`src/rtl/som_seq_if.sv`:
```
// som_seq_if: start/stall handshake and RAM port bundle for som_seq_controller
//  ports: start, stall (to controller); busy, done, W_update_latch (status);
//         RAM_IF_A/OE (image read), RAM_W_A/WE (weight write), RAM_RESULT_A/WE (result write);
//         epoch_idx only when SOM_MULTI_EPOCH_EN is defined
//  modports: master = controller side, slave = system side
interface som_seq_if #(
  parameter int ADDR_W  = 18,
  parameter int EPOCH_W = 2
);
  logic              start, stall, busy, done, W_update_latch;
  logic [ADDR_W-1:0] RAM_IF_A, RAM_W_A, RAM_RESULT_A;
  logic              RAM_IF_OE, RAM_W_WE, RAM_RESULT_WE;
`ifdef SOM_MULTI_EPOCH_EN
  logic [EPOCH_W-1:0] epoch_idx;
  modport master (
    input  start, stall,
    output busy, done, W_update_latch, RAM_IF_A, RAM_IF_OE,
           RAM_W_A, RAM_W_WE, RAM_RESULT_A, RAM_RESULT_WE, epoch_idx
  );
  modport slave (
    output start, stall,
    input  busy, done, W_update_latch, RAM_IF_A, RAM_IF_OE,
           RAM_W_A, RAM_W_WE, RAM_RESULT_A, RAM_RESULT_WE, epoch_idx
  );
`else
  modport master (
    input  start, stall,
    output busy, done, W_update_latch, RAM_IF_A, RAM_IF_OE,
           RAM_W_A, RAM_W_WE, RAM_RESULT_A, RAM_RESULT_WE
  );
  modport slave (
    output start, stall,
    input  busy, done, W_update_latch, RAM_IF_A, RAM_IF_OE,
           RAM_W_A, RAM_W_WE, RAM_RESULT_A, RAM_RESULT_WE
  );
`endif
endinterface

```
`src/rtl/som_seq_controller.sv`:
```
// som_seq_controller: frame sequencer TRAIN -> write weights -> MAP -> done for the SOM system
//  ports: clk, rst (async active-high), bus (som_seq_if.master: start/stall in, status and RAM ports out)
//  SOM_MULTI_EPOCH_EN: TRAIN repeats NUM_EPOCH passes and drives bus.epoch_idx
module som_seq_controller #(
  parameter int ADDR_W    = 18,
  parameter int IMG_PIX   = 4096,
  parameter int NUM_W     = 64,
  parameter int NUM_IMG   = 1,
  parameter int NUM_EPOCH = 4
) (
  input logic       clk,
  input logic       rst,
  som_seq_if.master bus
);
  localparam int TOTAL = NUM_IMG * IMG_PIX;
  localparam int CW    = ADDR_W + 1;
  typedef enum logic [2:0] {IDLE, TRAIN, TDRAIN, WR_W, MAP, MDRAIN, DONE} state_t;
  state_t            state_q, state_d;
  logic [CW-1:0]     cnt_q, cnt_d;
  logic [ADDR_W-1:0] if_a_q, if_a_d, w_a_q, w_a_d, res_a_q, res_a_d;
  logic              oe_q, oe_d, we_q, we_d, res_we_q, res_we_d, upd_q, upd_d;
  logic              busy_q, busy_d, done_q, done_d, idle;
`ifdef SOM_MULTI_EPOCH_EN
  localparam int EW = NUM_EPOCH > 1 ? $clog2(NUM_EPOCH) : 1;
  logic [EW-1:0] ep_q, ep_d;
  assign bus.epoch_idx = ep_q;
`endif
  assign idle = state_q == IDLE || state_q == DONE;
  // cnt_q is the next address to issue in the current phase; outputs show the one issued now
  always_comb begin
    state_d  = state_q;
    cnt_d    = cnt_q;
    if_a_d   = if_a_q;
    w_a_d    = w_a_q;
    oe_d     = 1'b0;
    we_d     = 1'b0;
    upd_d    = oe_q && state_q == TRAIN;
    res_we_d = oe_q && state_q == MAP;
    res_a_d  = res_we_d ? if_a_q : res_a_q;
`ifdef SOM_MULTI_EPOCH_EN
    ep_d     = ep_q;
`endif
    if (idle && bus.start) begin
      state_d = TRAIN;
      oe_d    = !bus.stall;
      cnt_d   = bus.stall ? '0 : CW'(1);
      if_a_d  = '0;
      w_a_d   = '0;
      res_a_d = '0;
`ifdef SOM_MULTI_EPOCH_EN
      ep_d    = '0;
`endif
    end else if (!idle && !bus.stall) begin
      case (state_q)
        TRAIN:
          if (cnt_q != CW'(TOTAL)) begin
            oe_d   = 1'b1;
            if_a_d = cnt_q[ADDR_W-1:0];
            cnt_d  = cnt_q + CW'(1);
          end
`ifdef SOM_MULTI_EPOCH_EN
          else if (ep_q != EW'(NUM_EPOCH - 1)) begin
            ep_d   = ep_q + EW'(1);
            oe_d   = 1'b1;
            if_a_d = '0;
            cnt_d  = CW'(1);
          end
`endif
          else state_d = TDRAIN;
        TDRAIN: begin
          state_d = WR_W;
          we_d    = 1'b1;
          w_a_d   = '0;
          cnt_d   = CW'(1);
        end
        WR_W:
          if (cnt_q != CW'(NUM_W)) begin
            we_d  = 1'b1;
            w_a_d = cnt_q[ADDR_W-1:0];
            cnt_d = cnt_q + CW'(1);
          end else begin
            state_d = MAP;
            oe_d    = 1'b1;
            if_a_d  = '0;
            cnt_d   = CW'(1);
          end
        MAP:
          if (cnt_q != CW'(TOTAL)) begin
            oe_d   = 1'b1;
            if_a_d = cnt_q[ADDR_W-1:0];
            cnt_d  = cnt_q + CW'(1);
          end else state_d = MDRAIN;
        MDRAIN: state_d = DONE;
        default: state_d = state_q;
      endcase
    end
    busy_d = state_d != IDLE && state_d != DONE;
    done_d = state_d == DONE;
  end
  always_ff @(posedge clk or posedge rst)
    if (rst) begin
      state_q  <= IDLE;
      cnt_q    <= '0;
      if_a_q   <= '0;
      w_a_q    <= '0;
      res_a_q  <= '0;
      oe_q     <= 1'b0;
      we_q     <= 1'b0;
      res_we_q <= 1'b0;
      upd_q    <= 1'b0;
      busy_q   <= 1'b0;
      done_q   <= 1'b0;
`ifdef SOM_MULTI_EPOCH_EN
      ep_q     <= '0;
`endif
    end else begin
      state_q  <= state_d;
      cnt_q    <= cnt_d;
      if_a_q   <= if_a_d;
      w_a_q    <= w_a_d;
      res_a_q  <= res_a_d;
      oe_q     <= oe_d;
      we_q     <= we_d;
      res_we_q <= res_we_d;
      upd_q    <= upd_d;
      busy_q   <= busy_d;
      done_q   <= done_d;
`ifdef SOM_MULTI_EPOCH_EN
      ep_q     <= ep_d;
`endif
    end
  assign bus.busy           = busy_q;
  assign bus.done           = done_q;
  assign bus.W_update_latch = upd_q;
  assign bus.RAM_IF_A       = if_a_q;
  assign bus.RAM_IF_OE      = oe_q;
  assign bus.RAM_W_A        = w_a_q;
  assign bus.RAM_W_WE       = we_q;
  assign bus.RAM_RESULT_A   = res_a_q;
  assign bus.RAM_RESULT_WE  = res_we_q;
endmodule

```
`src/flat_wrapper.sv`:
```
// flat-port wrapper written by rule: the top's interface ports become plain ports
module som_seq_controller_flat 
#(
  parameter int ADDR_W    = 18,
  parameter int IMG_PIX   = 4096,
  parameter int NUM_W     = 64,
  parameter int NUM_IMG   = 1,
  parameter int NUM_EPOCH = 4
)
  (clk, rst, bus_start, bus_stall, bus_busy, bus_done, bus_W_update_latch, bus_RAM_IF_A, bus_RAM_IF_OE, bus_RAM_W_A, bus_RAM_W_WE, bus_RAM_RESULT_A, bus_RAM_RESULT_WE);
  som_seq_if #(.ADDR_W(ADDR_W), .EPOCH_W((1))) bus_i ();
  input logic clk;
  input logic rst;
  input wire logic [$bits(bus_i.start)-1:0] bus_start;
  input wire logic [$bits(bus_i.stall)-1:0] bus_stall;
  output wire logic [$bits(bus_i.busy)-1:0] bus_busy;
  output wire logic [$bits(bus_i.done)-1:0] bus_done;
  output wire logic [$bits(bus_i.W_update_latch)-1:0] bus_W_update_latch;
  output wire logic [$bits(bus_i.RAM_IF_A)-1:0] bus_RAM_IF_A;
  output wire logic [$bits(bus_i.RAM_IF_OE)-1:0] bus_RAM_IF_OE;
  output wire logic [$bits(bus_i.RAM_W_A)-1:0] bus_RAM_W_A;
  output wire logic [$bits(bus_i.RAM_W_WE)-1:0] bus_RAM_W_WE;
  output wire logic [$bits(bus_i.RAM_RESULT_A)-1:0] bus_RAM_RESULT_A;
  output wire logic [$bits(bus_i.RAM_RESULT_WE)-1:0] bus_RAM_RESULT_WE;
  assign bus_i.start = bus_start;
  assign bus_i.stall = bus_stall;
  assign bus_busy = bus_i.busy;
  assign bus_done = bus_i.done;
  assign bus_W_update_latch = bus_i.W_update_latch;
  assign bus_RAM_IF_A = bus_i.RAM_IF_A;
  assign bus_RAM_IF_OE = bus_i.RAM_IF_OE;
  assign bus_RAM_W_A = bus_i.RAM_W_A;
  assign bus_RAM_W_WE = bus_i.RAM_W_WE;
  assign bus_RAM_RESULT_A = bus_i.RAM_RESULT_A;
  assign bus_RAM_RESULT_WE = bus_i.RAM_RESULT_WE;
  som_seq_controller #(.ADDR_W(ADDR_W), .IMG_PIX(IMG_PIX), .NUM_W(NUM_W), .NUM_IMG(NUM_IMG), .NUM_EPOCH(NUM_EPOCH)) u_core (.clk(clk), .rst(rst), .bus(bus_i));
endmodule
```
`config.mk`:
```
export PLATFORM = ihp-sg13g2
export DESIGN_NAME = som_seq_controller_flat
export DESIGN_NICKNAME = d
export VERILOG_FILES = /design/src/rtl/som_seq_if.sv /design/src/rtl/som_seq_controller.sv /design/src/flat_wrapper.sv
export SDC_FILE = /design/constraint.sdc
export NUM_CORES = 1
export LEC_CHECK = 0
export BUFFER_PORTS_ARGS = -buffer_cell sg13g2_buf_2
export CAP_MARGIN = 20
export CORE_MARGIN = 22
export CORE_UTILIZATION = 57
export DETAILED_ROUTE_END_ITERATION = 7
export GPL_ROUTABILITY_DRIVEN = 0
export PLACE_DENSITY = 0.82
export SYNTH_ARGS = -nofsm -noshare
export SYNTH_HDL_FRONTEND = slang
export SYNTH_SLANG_ARGS = --single-unit
```
`constraint.sdc`:
```
create_clock -name clk -period 1.95 [get_ports clk]
set_input_delay 0.0975 -clock clk [delete_from_list [all_inputs] [get_ports clk]]
set_output_delay 0.0975 -clock clk [all_outputs]
set_load 0.005 [all_outputs]
```
`ihp-sg13g2_excerpts/config.mk`:
```
# Some lines of ihp-sg13g2/config.mk
# The design's config.mk overrides what is set with ?=.
export DONT_USE_CELLS += \
sg13g2_lgcp_1 \
sg13g2_sighold \
sg13g2_slgcp_1 \
sg13g2_dfrbp_2
export CORE_MARGIN ?= 17.5
export PLACE_DENSITY ?= 0.65
export MIN_ROUTING_LAYER    ?= Metal2
export MAX_ROUTING_LAYER    ?= Metal5
```
`ihp-sg13g2_excerpts/tech.lef`:
```
# Some lines of ihp-sg13g2/lef/sg13g2_tech.lef
LAYER Metal1
  TYPE ROUTING ;
  DIRECTION HORIZONTAL ;
  PITCH 0.42 ;
  WIDTH 0.16 ;
END Metal1
LAYER Metal2
  TYPE ROUTING ;
  DIRECTION VERTICAL ;
  PITCH 0.48 ;
  WIDTH 0.20 ;
END Metal2
LAYER Metal3
  TYPE ROUTING ;
  DIRECTION HORIZONTAL ;
  PITCH 0.42 ;
  WIDTH 0.20 ;
END Metal3
LAYER Metal4
  TYPE ROUTING ;
  DIRECTION VERTICAL ;
  PITCH 0.48 ;
  WIDTH 0.20 ;
END Metal4
LAYER Metal5
  TYPE ROUTING ;
  DIRECTION HORIZONTAL ;
  PITCH 0.42 ;
  WIDTH 0.20 ;
END Metal5
# Some lines of ihp-sg13g2/lef/sg13g2_stdcell.lef
SITE CoreSite
  CLASS CORE ;
  SIZE 0.48 BY 3.78 ;
END CoreSite
```
`ihp-sg13g2_excerpts/setRC.tcl`:
```
# Some lines of ihp-sg13g2/setRC.tcl
# kohm/um and pF/um, for estimates until the routed wires are extracted.
set_layer_rc -layer Metal2 -resistance 2.53519E-03 -capacitance 1.69121E-04
set_layer_rc -layer Metal3 -resistance 1.54329E-03 -capacitance 1.82832E-04
set_layer_rc -layer Metal4 -resistance 6.31424E-04 -capacitance 1.66454E-04
set_layer_rc -layer Metal5 -resistance 6.84051E-04 -capacitance 8.57431E-05
set_wire_rc -signal -resistance 2.07259E-03 -capacitance 1.73072E-04
set_wire_rc -clock -resistance 2.48603E-03 -capacitance 1.44812E-04
```
`ihp-sg13g2_excerpts/cells.lib`:
```
/* Parts of the Liberty data used for synthesis and timing (excerpt, values as in the source). It
   holds, for a selection of cell families, the type with the most instances after synthesis. It
   also covers part of the worst setup path after layout. Delay tables are given for some arcs of
   that path, cut to the rows and columns near its slews and loads. Where several tables fit an
   arc's edges, the slowest sets its delay; tables that set no delay on this path are left out. The
   other tables are samples, cut to their first index points. Everything else is left out. */
/* ihp-sg13g2/lib/sg13g2_stdcell_typ_1p20V_25C.lib */
library (sg13g2_stdcell_typ_1p20V_25C) {
  delay_model : table_lookup;
  capacitive_load_unit (1,pf);
  leakage_power_unit : "1pW";
  time_unit : "1ns";
  voltage_unit : "1V";
  input_threshold_pct_fall : 50;
  input_threshold_pct_rise : 50;
  nom_temperature : 25;
  nom_voltage : 1.2;
  output_threshold_pct_fall : 50;
  output_threshold_pct_rise : 50;
  slew_lower_threshold_pct_fall : 20;
  slew_lower_threshold_pct_rise : 20;
  slew_upper_threshold_pct_fall : 80;
  slew_upper_threshold_pct_rise : 80;
  operating_conditions (sg13g2_stdcell_typ_1p20V_25C) {
    process : 1;
    temperature : 25;
    voltage : 1.2;
  }
  lu_table_template (TIMING_DELAY_7x7ds1) {
    variable_1 : input_net_transition;
    variable_2 : total_output_net_capacitance;
  }
  power_lut_template (passive_POWER_7x1ds1) {
    variable_1 : input_transition_time;
  }
  cell (sg13g2_a21oi_1) {
    area : 9.072;
    cell_leakage_power : 114.477;
    pin (Y) {
      direction : "output";
      function : "!((A1*A2)+B1)";
    }
    pin (A1) {
      direction : "input";
      capacitance : 0.00301392;
      rise_capacitance : 0.00298592;
      fall_capacitance : 0.00304192;
    }
    pin (A2) {
      direction : "input";
      capacitance : 0.00304949;
      rise_capacitance : 0.00309582;
      fall_capacitance : 0.00300316;
    }
    pin (B1) {
      direction : "input";
      capacitance : 0.00287829;
      rise_capacitance : 0.0029488;
      fall_capacitance : 0.00280779;
    }
  }
  cell (sg13g2_buf_8) {
    area : 23.5872;
    pin (X) {
      direction : "output";
      function : "A";
      timing () {
        related_pin : "A";
        timing_sense : positive_unate;
        timing_type : combinational;
        cell_rise (TIMING_DELAY_7x7ds1) {
          index_1 ("0.3294, 0.6408");
          index_2 ("0.001, 0.1872");
          values ( \
            "0.153844, 0.234287", \
            "0.202884, 0.292883" \
          );
        }
      }
    }
    pin (A) {
      direction : "input";
      capacitance : 0.00856578;
      rise_capacitance : 0.00870885;
      fall_capacitance : 0.00842272;
    }
  }
  cell (sg13g2_dfrbpq_1) {
    area : 48.9888;
    cell_leakage_power : 510.516;
    pin (Q) {
      direction : "output";
      function : "IQ";
      timing () {
        related_pin : "CLK";
        timing_sense : non_unate;
        timing_type : rising_edge;
        cell_fall (TIMING_DELAY_7x7ds1) {
          index_1 ("0.0186, 0.0966, 0.174");
          index_2 ("0.0234, 0.039");
          values ( \
            "0.209118, 0.243731", \
            "0.246853, 0.281603", \
            "0.272107, 0.306819" \
          );
        }
      }
    }
    pin (CLK) {
      direction : "input";
      capacitance : 0.00276968;
      rise_capacitance : 0.00296935;
      fall_capacitance : 0.00253673;
      internal_power () {
        rise_power (passive_POWER_7x1ds1) {
          index_1 ("0.0186, 0.0966");
          values ( \
            "0.0110468, 0.0106605" \
          );
        }
      }
    }
    pin (D) {
      direction : "input";
      capacitance : 0.00141962;
      rise_capacitance : 0.00140953;
      fall_capacitance : 0.00142972;
    }
    pin (RESET_B) {
      direction : "input";
      capacitance : 0.00508666;
      rise_capacitance : 0.00509659;
      fall_capacitance : 0.00507838;
    }
    ff (IQ,IQN) {
      clear : "RESET_B'";
      clocked_on : "CLK";
      next_state : "D";
    }
  }
  cell (sg13g2_mux2_2) {
    area : 19.9584;
    pin (X) {
      direction : "output";
      function : "(!S*A0)+(S*A1)";
      timing () {
        related_pin : "S";
        timing_sense : negative_unate;
        timing_type : combinational;
        when : "(A0 * !A1)";
        cell_fall (TIMING_DELAY_7x7ds1) {
          index_1 ("0.0186, 0.0966");
          index_2 ("0.001, 0.0468, 0.078");
          values ( \
            "0.15996, 0.238554, 0.27659", \
            "0.193317, 0.272163, 0.310003" \
          );
        }
      }
    }
    pin (A0) {
      direction : "input";
      capacitance : 0.00277208;
      rise_capacitance : 0.00281155;
      fall_capacitance : 0.0027326;
    }
    pin (A1) {
      direction : "input";
      capacitance : 0.00287527;
      rise_capacitance : 0.00291488;
      fall_capacitance : 0.00283566;
    }
    pin (S) {
      direction : "input";
      capacitance : 0.00504218;
      rise_capacitance : 0.0050886;
      fall_capacitance : 0.00499575;
    }
  }
  cell (sg13g2_nand2_1) {
    area : 7.2576;
    cell_leakage_power : 81.2456;
    pin (Y) {
      direction : "output";
      function : "!(A*B)";
    }
    pin (A) {
      direction : "input";
      capacitance : 0.00288593;
      rise_capacitance : 0.00292764;
      fall_capacitance : 0.00284422;
    }
    pin (B) {
      direction : "input";
      capacitance : 0.00297812;
      rise_capacitance : 0.00309603;
      fall_capacitance : 0.0028602;
    }
  }
  cell (sg13g2_nand3b_1) {
    area : 12.7008;
    pin (Y) {
      direction : "output";
      function : "!(!A_N*B*C)";
      timing () {
        related_pin : "A_N";
        timing_sense : positive_unate;
        timing_type : combinational;
        cell_fall (TIMING_DELAY_7x7ds1) {
          index_1 ("0.0186, 0.0966, 0.174");
          index_2 ("0.0234, 0.039");
          values ( \
            "0.214057, 0.307378", \
            "0.245637, 0.339225", \
            "0.265134, 0.35891" \
          );
        }
      }
    }
    pin (A_N) {
      direction : "input";
      capacitance : 0.00222256;
      rise_capacitance : 0.00225252;
      fall_capacitance : 0.00219259;
    }
    pin (B) {
      direction : "input";
      capacitance : 0.00297309;
      rise_capacitance : 0.00307879;
      fall_capacitance : 0.00286738;
    }
    pin (C) {
      direction : "input";
      capacitance : 0.00298984;
      rise_capacitance : 0.00311115;
      fall_capacitance : 0.00286853;
    }
  }
  cell (sg13g2_nor2b_2) {
    area : 12.7008;
    pin (Y) {
      direction : "output";
      function : "!(A+!B_N)";
      timing () {
        related_pin : "A";
        timing_sense : negative_unate;
        timing_type : combinational;
        cell_fall (TIMING_DELAY_7x7ds1) {
          index_1 ("0.174, 0.3294, 0.6408");
          index_2 ("0.001, 0.0468");
          values ( \
            "0.0494213, 0.157155", \
            "0.06187, 0.209249", \
            "0.0779327, 0.285803" \
          );
        }
      }
    }
    pin (A) {
      direction : "input";
      capacitance : 0.00567165;
      rise_capacitance : 0.00582798;
      fall_capacitance : 0.00551533;
    }
    pin (B_N) {
      direction : "input";
      capacitance : 0.00268047;
      rise_capacitance : 0.00272502;
      fall_capacitance : 0.00263592;
    }
  }
  cell (sg13g2_nor4_2) {
    area : 21.7728;
    pin (Y) {
      direction : "output";
      function : "!(A+B+C+D)";
      timing () {
        related_pin : "C";
        timing_sense : negative_unate;
        timing_type : combinational;
        cell_rise (TIMING_DELAY_7x7ds1) {
          index_1 ("0.174, 0.3294");
          index_2 ("0.001, 0.0468, 0.078");
          values ( \
            "0.13108, 0.416917, 0.602156", \
            "0.153907, 0.466131, 0.653109" \
          );
        }
      }
    }
    pin (A) {
      direction : "input";
      capacitance : 0.00575888;
      rise_capacitance : 0.00569235;
      fall_capacitance : 0.0058254;
    }
    pin (B) {
      direction : "input";
      capacitance : 0.00571716;
      rise_capacitance : 0.00569981;
      fall_capacitance : 0.0057345;
    }
    pin (C) {
      direction : "input";
      capacitance : 0.00567206;
      rise_capacitance : 0.00570015;
      fall_capacitance : 0.00564397;
    }
    pin (D) {
      direction : "input";
      capacitance : 0.00553397;
      rise_capacitance : 0.00571868;
      fall_capacitance : 0.00534926;
    }
  }
  cell (sg13g2_o21ai_1) {
    area : 9.072;
    cell_leakage_power : 126.64;
    pin (Y) {
      direction : "output";
      function : "!((A1+A2)*B1)";
    }
    pin (A1) {
      direction : "input";
      capacitance : 0.00337155;
      rise_capacitance : 0.00346418;
      fall_capacitance : 0.00327892;
    }
    pin (A2) {
      direction : "input";
      capacitance : 0.0033406;
      rise_capacitance : 0.00352754;
      fall_capacitance : 0.00315366;
    }
    pin (B1) {
      direction : "input";
      capacitance : 0.00320963;
      rise_capacitance : 0.00329962;
      fall_capacitance : 0.00311964;
    }
  }
  cell (sg13g2_or4_1) {
    area : 14.5152;
    pin (X) {
      direction : "output";
      function : "(A+B+C+D)";
      timing () {
        related_pin : "B";
        timing_sense : positive_unate;
        timing_type : combinational;
        cell_fall (TIMING_DELAY_7x7ds1) {
          index_1 ("0.0186, 0.0966");
          index_2 ("0.001, 0.0234");
          values ( \
            "0.181325, 0.268258", \
            "0.207851, 0.294941" \
          );
        }
      }
    }
    pin (A) {
      direction : "input";
      capacitance : 0.00258785;
      rise_capacitance : 0.00260102;
      fall_capacitance : 0.00257468;
    }
    pin (B) {
      direction : "input";
      capacitance : 0.00249715;
      rise_capacitance : 0.00253225;
      fall_capacitance : 0.00246206;
    }
    pin (C) {
      direction : "input";
      capacitance : 0.00246439;
      rise_capacitance : 0.00251537;
      fall_capacitance : 0.00241342;
    }
    pin (D) {
      direction : "input";
      capacitance : 0.00238229;
      rise_capacitance : 0.00248657;
      fall_capacitance : 0.00227801;
    }
  }
}
```
Use of the excerpt's cells after synthesis:

Cells by type
* dfrbpq_1: number 82, area of all instances 4017.1 um^2
* o21ai_1: number 45, area of all instances 408.2 um^2
* nand2_1: number 44, area of all instances 319.3 um^2
* a21oi_1: number 33, area of all instances 299.4 um^2
* mux2_2: number 7, area of all instances 139.7 um^2
* buf_8: number 4, area of all instances 94.3 um^2
* nand3b_1: number 4, area of all instances 50.8 um^2
* nor4_2: number 3, area of all instances 65.3 um^2
* or4_1: number 3, area of all instances 43.5 um^2
* nor2b_2: number 1, area of all instances 12.7 um^2
* types not in the excerpt (25): number 199, area of all instances 1946.9 um^2
* all cells: number 425, area of all instances 7397.3 um^2

Cell delays on the worst setup path of the routed design:

Loads are pin plus wire capacitance. Wire resistance can move a delay away from a plain table lookup.

* path type: register to register
* launch clock arrival: 0.3327 ns

Arcs
* dfrbpq_1: timing arc CLK -> Q, transitions rise -> fall, input wire delay 0.0000 ns, input slew 0.0366 ns, load 0.0296 pF, cell delay 0.2314 ns
* or4_1: timing arc B -> X, transitions fall -> fall, input wire delay 0.0000 ns, input slew 0.0962 ns, load 0.0105 pF, cell delay 0.2446 ns
* nand3b_1: timing arc A_N -> Y, transitions fall -> fall, input wire delay 0.0001 ns, input slew 0.0646 ns, load 0.0285 pF, cell delay 0.2630 ns
* nor4_2: timing arc C -> Y, transitions fall -> rise, input wire delay 0.0002 ns, input slew 0.2554 ns, load 0.0115 pF, cell delay 0.2118 ns
* nor2b_2: timing arc A -> Y, transitions rise -> fall, input wire delay 0.0001 ns, input slew 0.1750 ns, load 0.0070 pF, cell delay 0.0635 ns
* nor3_2: timing arc A -> Y, transitions fall -> rise, input wire delay 0.0001 ns, input slew 0.0442 ns, load 0.0538 pF, cell delay 0.3140 ns
* buf_8: timing arc A -> X, transitions rise -> rise, input wire delay 0.0010 ns, input slew 0.3590 ns, load 0.0456 pF, cell delay 0.1779 ns
* mux2_2: timing arc S -> X, transitions rise -> fall, input wire delay 0.0000 ns, input slew 0.0486 ns, load 0.0019 pF, cell delay 0.1743 ns

* arrival: 2.0148 ns
* data required time: 2.1643 ns
* path slack: 0.1495 ns

==> results.txt <==
CTS H-tree depth: 4
post-CTS sizing: 0
antenna fix cells: 0
total congestion overflow: 0
number of synthesized register bits: 82
MaxCap Viol Count: 0
drt pass-1 iters: 4
DRT Wirelength: 14.3 mm
Crit path required time: 2.16 ns
gr usage total: 7.97%
synth top area cells: dfrbpq_1 (54%), o21ai_1 (5.5%), nand2_1 (4.3%)
leakage dissipation: 291 nW
Slew @ Worst Pin: 0.359 ns
Synth top area share: 54.3%
layout cell share with drive strength beyond 1: 18.9%
nets: 542
post-layout util: 68.9%
drt wl/cell: 26.1 um
register area share after synthesis: 54.3%
Post-Place Cell Area: 8110 sq um
outcome: finished with violations
total number of vias: 3431
fin area: 8590 sq um
RSZ-0062 raised after global routing: no
I/O pins: 64
cell taking the most area after synthesis: dfrbpq_1
fin crit share: 92.3%
core area: 12500 sq um
fillers: 607
Synth Warn #: 1
sinks on the clock net: 82
CP endpoint kind: register
CP Max Fanout: 8
Die W: 158 um
TAP cells: 0
Syn Inst Count: 425
fmax: 0.555 GHz
setup TNS: 0 ns
Final min period: 1.80 ns
hold buffers post-CTS: 0
critical path type: reg2reg
failing checks: fanout limit
vias in the first global route: 3322
Routed Antenna Nets: 0
CTS Root Cell: buf_4
TritonCTS clock tree: done
Arr. time, crit path: 2.01 ns
full die area: 24900 sq um
routed wl Metal3: 6.26 mm
max-fanout violation count: 1
Metal2 wire length: 7.29 mm
slack of the critical path: 0.150 ns
Layout Skew: 0.00727 ns
Initial Utilization: 59.3%
CP Launch Type: register
initial drt markers: 202
Slew Viols, Final: 0
initial antenna violation count: 0
Worst-Skew Late Latency: 0.34 ns
Setup violations, final: 0
library cells used by synthesis: 35
Clock Path Buffers: 2
drt drc: 0
die height: 158 um
Post-Syn Nets: 429
P per Cell Area: 632 nW/um^2
DPL Wire Length: 11.1 mm
Slew HR: 85.7%
pre-CTS setup slack: 0.125 ns
area grow syn2layout: 16.1%
Worst Hold Class: in2reg
final hold vios: 0
Avg Inst Size Synth: 17.4 sq um
largest net degree at the start of global routing: 17
Metal4 wire length: 756 um
worst vdd ir: 9.67 mV
post-CTS setup buffers: 0
IO buf count: 63
CTS buffer count: 17
vias per std cell: 6.24
# rows: 29
clock slew at reported path FFs: 0.04 ns
first-pass GRT wire length: 22.2 mm
mapped cell area: 7400 sq um
[state kept, by name (all words and copies together) (netlist names)]
register and cells:
u_core.bus.RAM_RESULT_A 18, u_core.bus.RAM_IF_OE 1, u_core.bus.done 1, u_core.bus.busy 1, u_core.bus.RAM_W_WE 1, u_core.bus.RAM_IF_A 18
u_core.bus.W_update_latch 1, u_core.bus.RAM_RESULT_WE 1, u_core.state_q 3, u_core.bus.RAM_W_A 18, u_core.cnt_q 19
[logic make-up (layout without fill, tap and decap cells)]
kind of cell              after synthesis  after routing  synth area share [%]
and+or+nand+nor                       172            172                  21.4
AOI/OAI and AO/OA                      87             87                  11.2
DFF                                    82             82                  54.3
buffers and inverters                  57            182                  6.55
muxes                                  21             21                  5.32
xor gates and xnor gates                6              6                  1.18
[through the flow]
stage               power (mW)  std cells  hold WS [ns]
floorplan                 3.95        425         0.253
global placement          4.32        518         0.280
detailed placement        4.37        518         0.289
CTS                       5.46        549        0.0223
global route              5.68        550        0.0448
finish                    5.43        550        0.0370
[routing by layer]
| layer | vias to the layer above | GRT usage, % | share of wire, % |
|---|---|---|---|
| Metal1 | 1756 | - | - |
| Metal2 | 1521 | 20.7 | 51 |
| Metal3 | 149 | 11.9 | 44 |
| Metal4 | 5 | 0.319 | 5.3 |
| Metal5 | - | 0 | 0.24 |
[final cells by class]
type	instances	area (sq um)	share of cell area (%)
flip-flops and latches	82	4020	46.8
multi-input cells	286	2900	33.7
repair buffers	123	1060	12.3
clock buffers	17	392	4.56
inverters	28	152	1.77
clock inverters	14	76.2	0.887
[critical path, stage by stage, from the launching register on]
cell	delay [ns]
dfrbpq_1	0.23
or4_1	0.24
nand3b_1	0.26
nor4_2	0.21
nor2b_2	0.06
nor3_2	0.31
buf_8	0.18
mux2_2	0.17
[Yosys cell counts]
cell / count
a221oi_1: 5
or2_2: 1
and4_2: 1
a21o_1: 4
or4_1: 3
nand2b_1: 12
nor3_1: 8
nand2_1: 44
o21ai_1: 45
and2_1: 22
or2_1: 3
buf_4: 1
nor2b_1: 4
nor4_2: 3
dfrbpq_1: 82
mux2_2: 7
buf_1: 17
nand4_1: 3
xnor2_1: 6
nor4_1: 4
or3_2: 2
a21oi_1: 33
buf_2: 6
buf_8: 4
nor3_2: 1
mux2_1: 14
and3_1: 3
and4_1: 3
nor2_1: 22
nor2b_2: 1
or3_1: 1
buf_16: 1
nand3b_1: 4
inv_1: 28
nand3_1: 27
[placed cells by master, fill, tap and decap left out, types with 14 or more instances in the layout]
master / synthesis / routed
buf_2: 6 / 68
inv_1: 28 / 42
a21oi_1: 33 / 33
dfrbpq_1: 82 / 82
nor2_1: 22 / 22
mux2_1: 14 / 14
buf_8: 4 / 18
nand3_1: 27 / 27
nand2_1: 44 / 44
o21ai_1: 45 / 45
buf_1: 17 / 52
and2_1: 22 / 22
[where the power goes]
group | switching (mW) | internal (mW)
registers | 0.148 | 2.81
clock network | 0.447 | 0.640
logic | 0.731 | 0.654
[worst paths after layout]
kind	startpoint	end	slack, ns	cells after the start
min reg2reg	u_core.bus.RAM_IF_OE	u_core.bus.W_update_latch	0.30	1
max in group asynchronous	rst	u_core.bus.RAM_RESULT_A[7]	1.26	5
max	u_core.cnt_q[3]	u_core.bus.RAM_IF_A[4]	0.15	7
min	bus_stall	u_core.bus.RAM_W_WE	0.04	4
min in group asynchronous	rst	u_core.bus.RAM_W_A[16]	0.18	3
max reg2reg	u_core.cnt_q[3]	u_core.bus.RAM_IF_A[4]	0.15	7
Note: power is estimated with default switching activity, not from simulation.
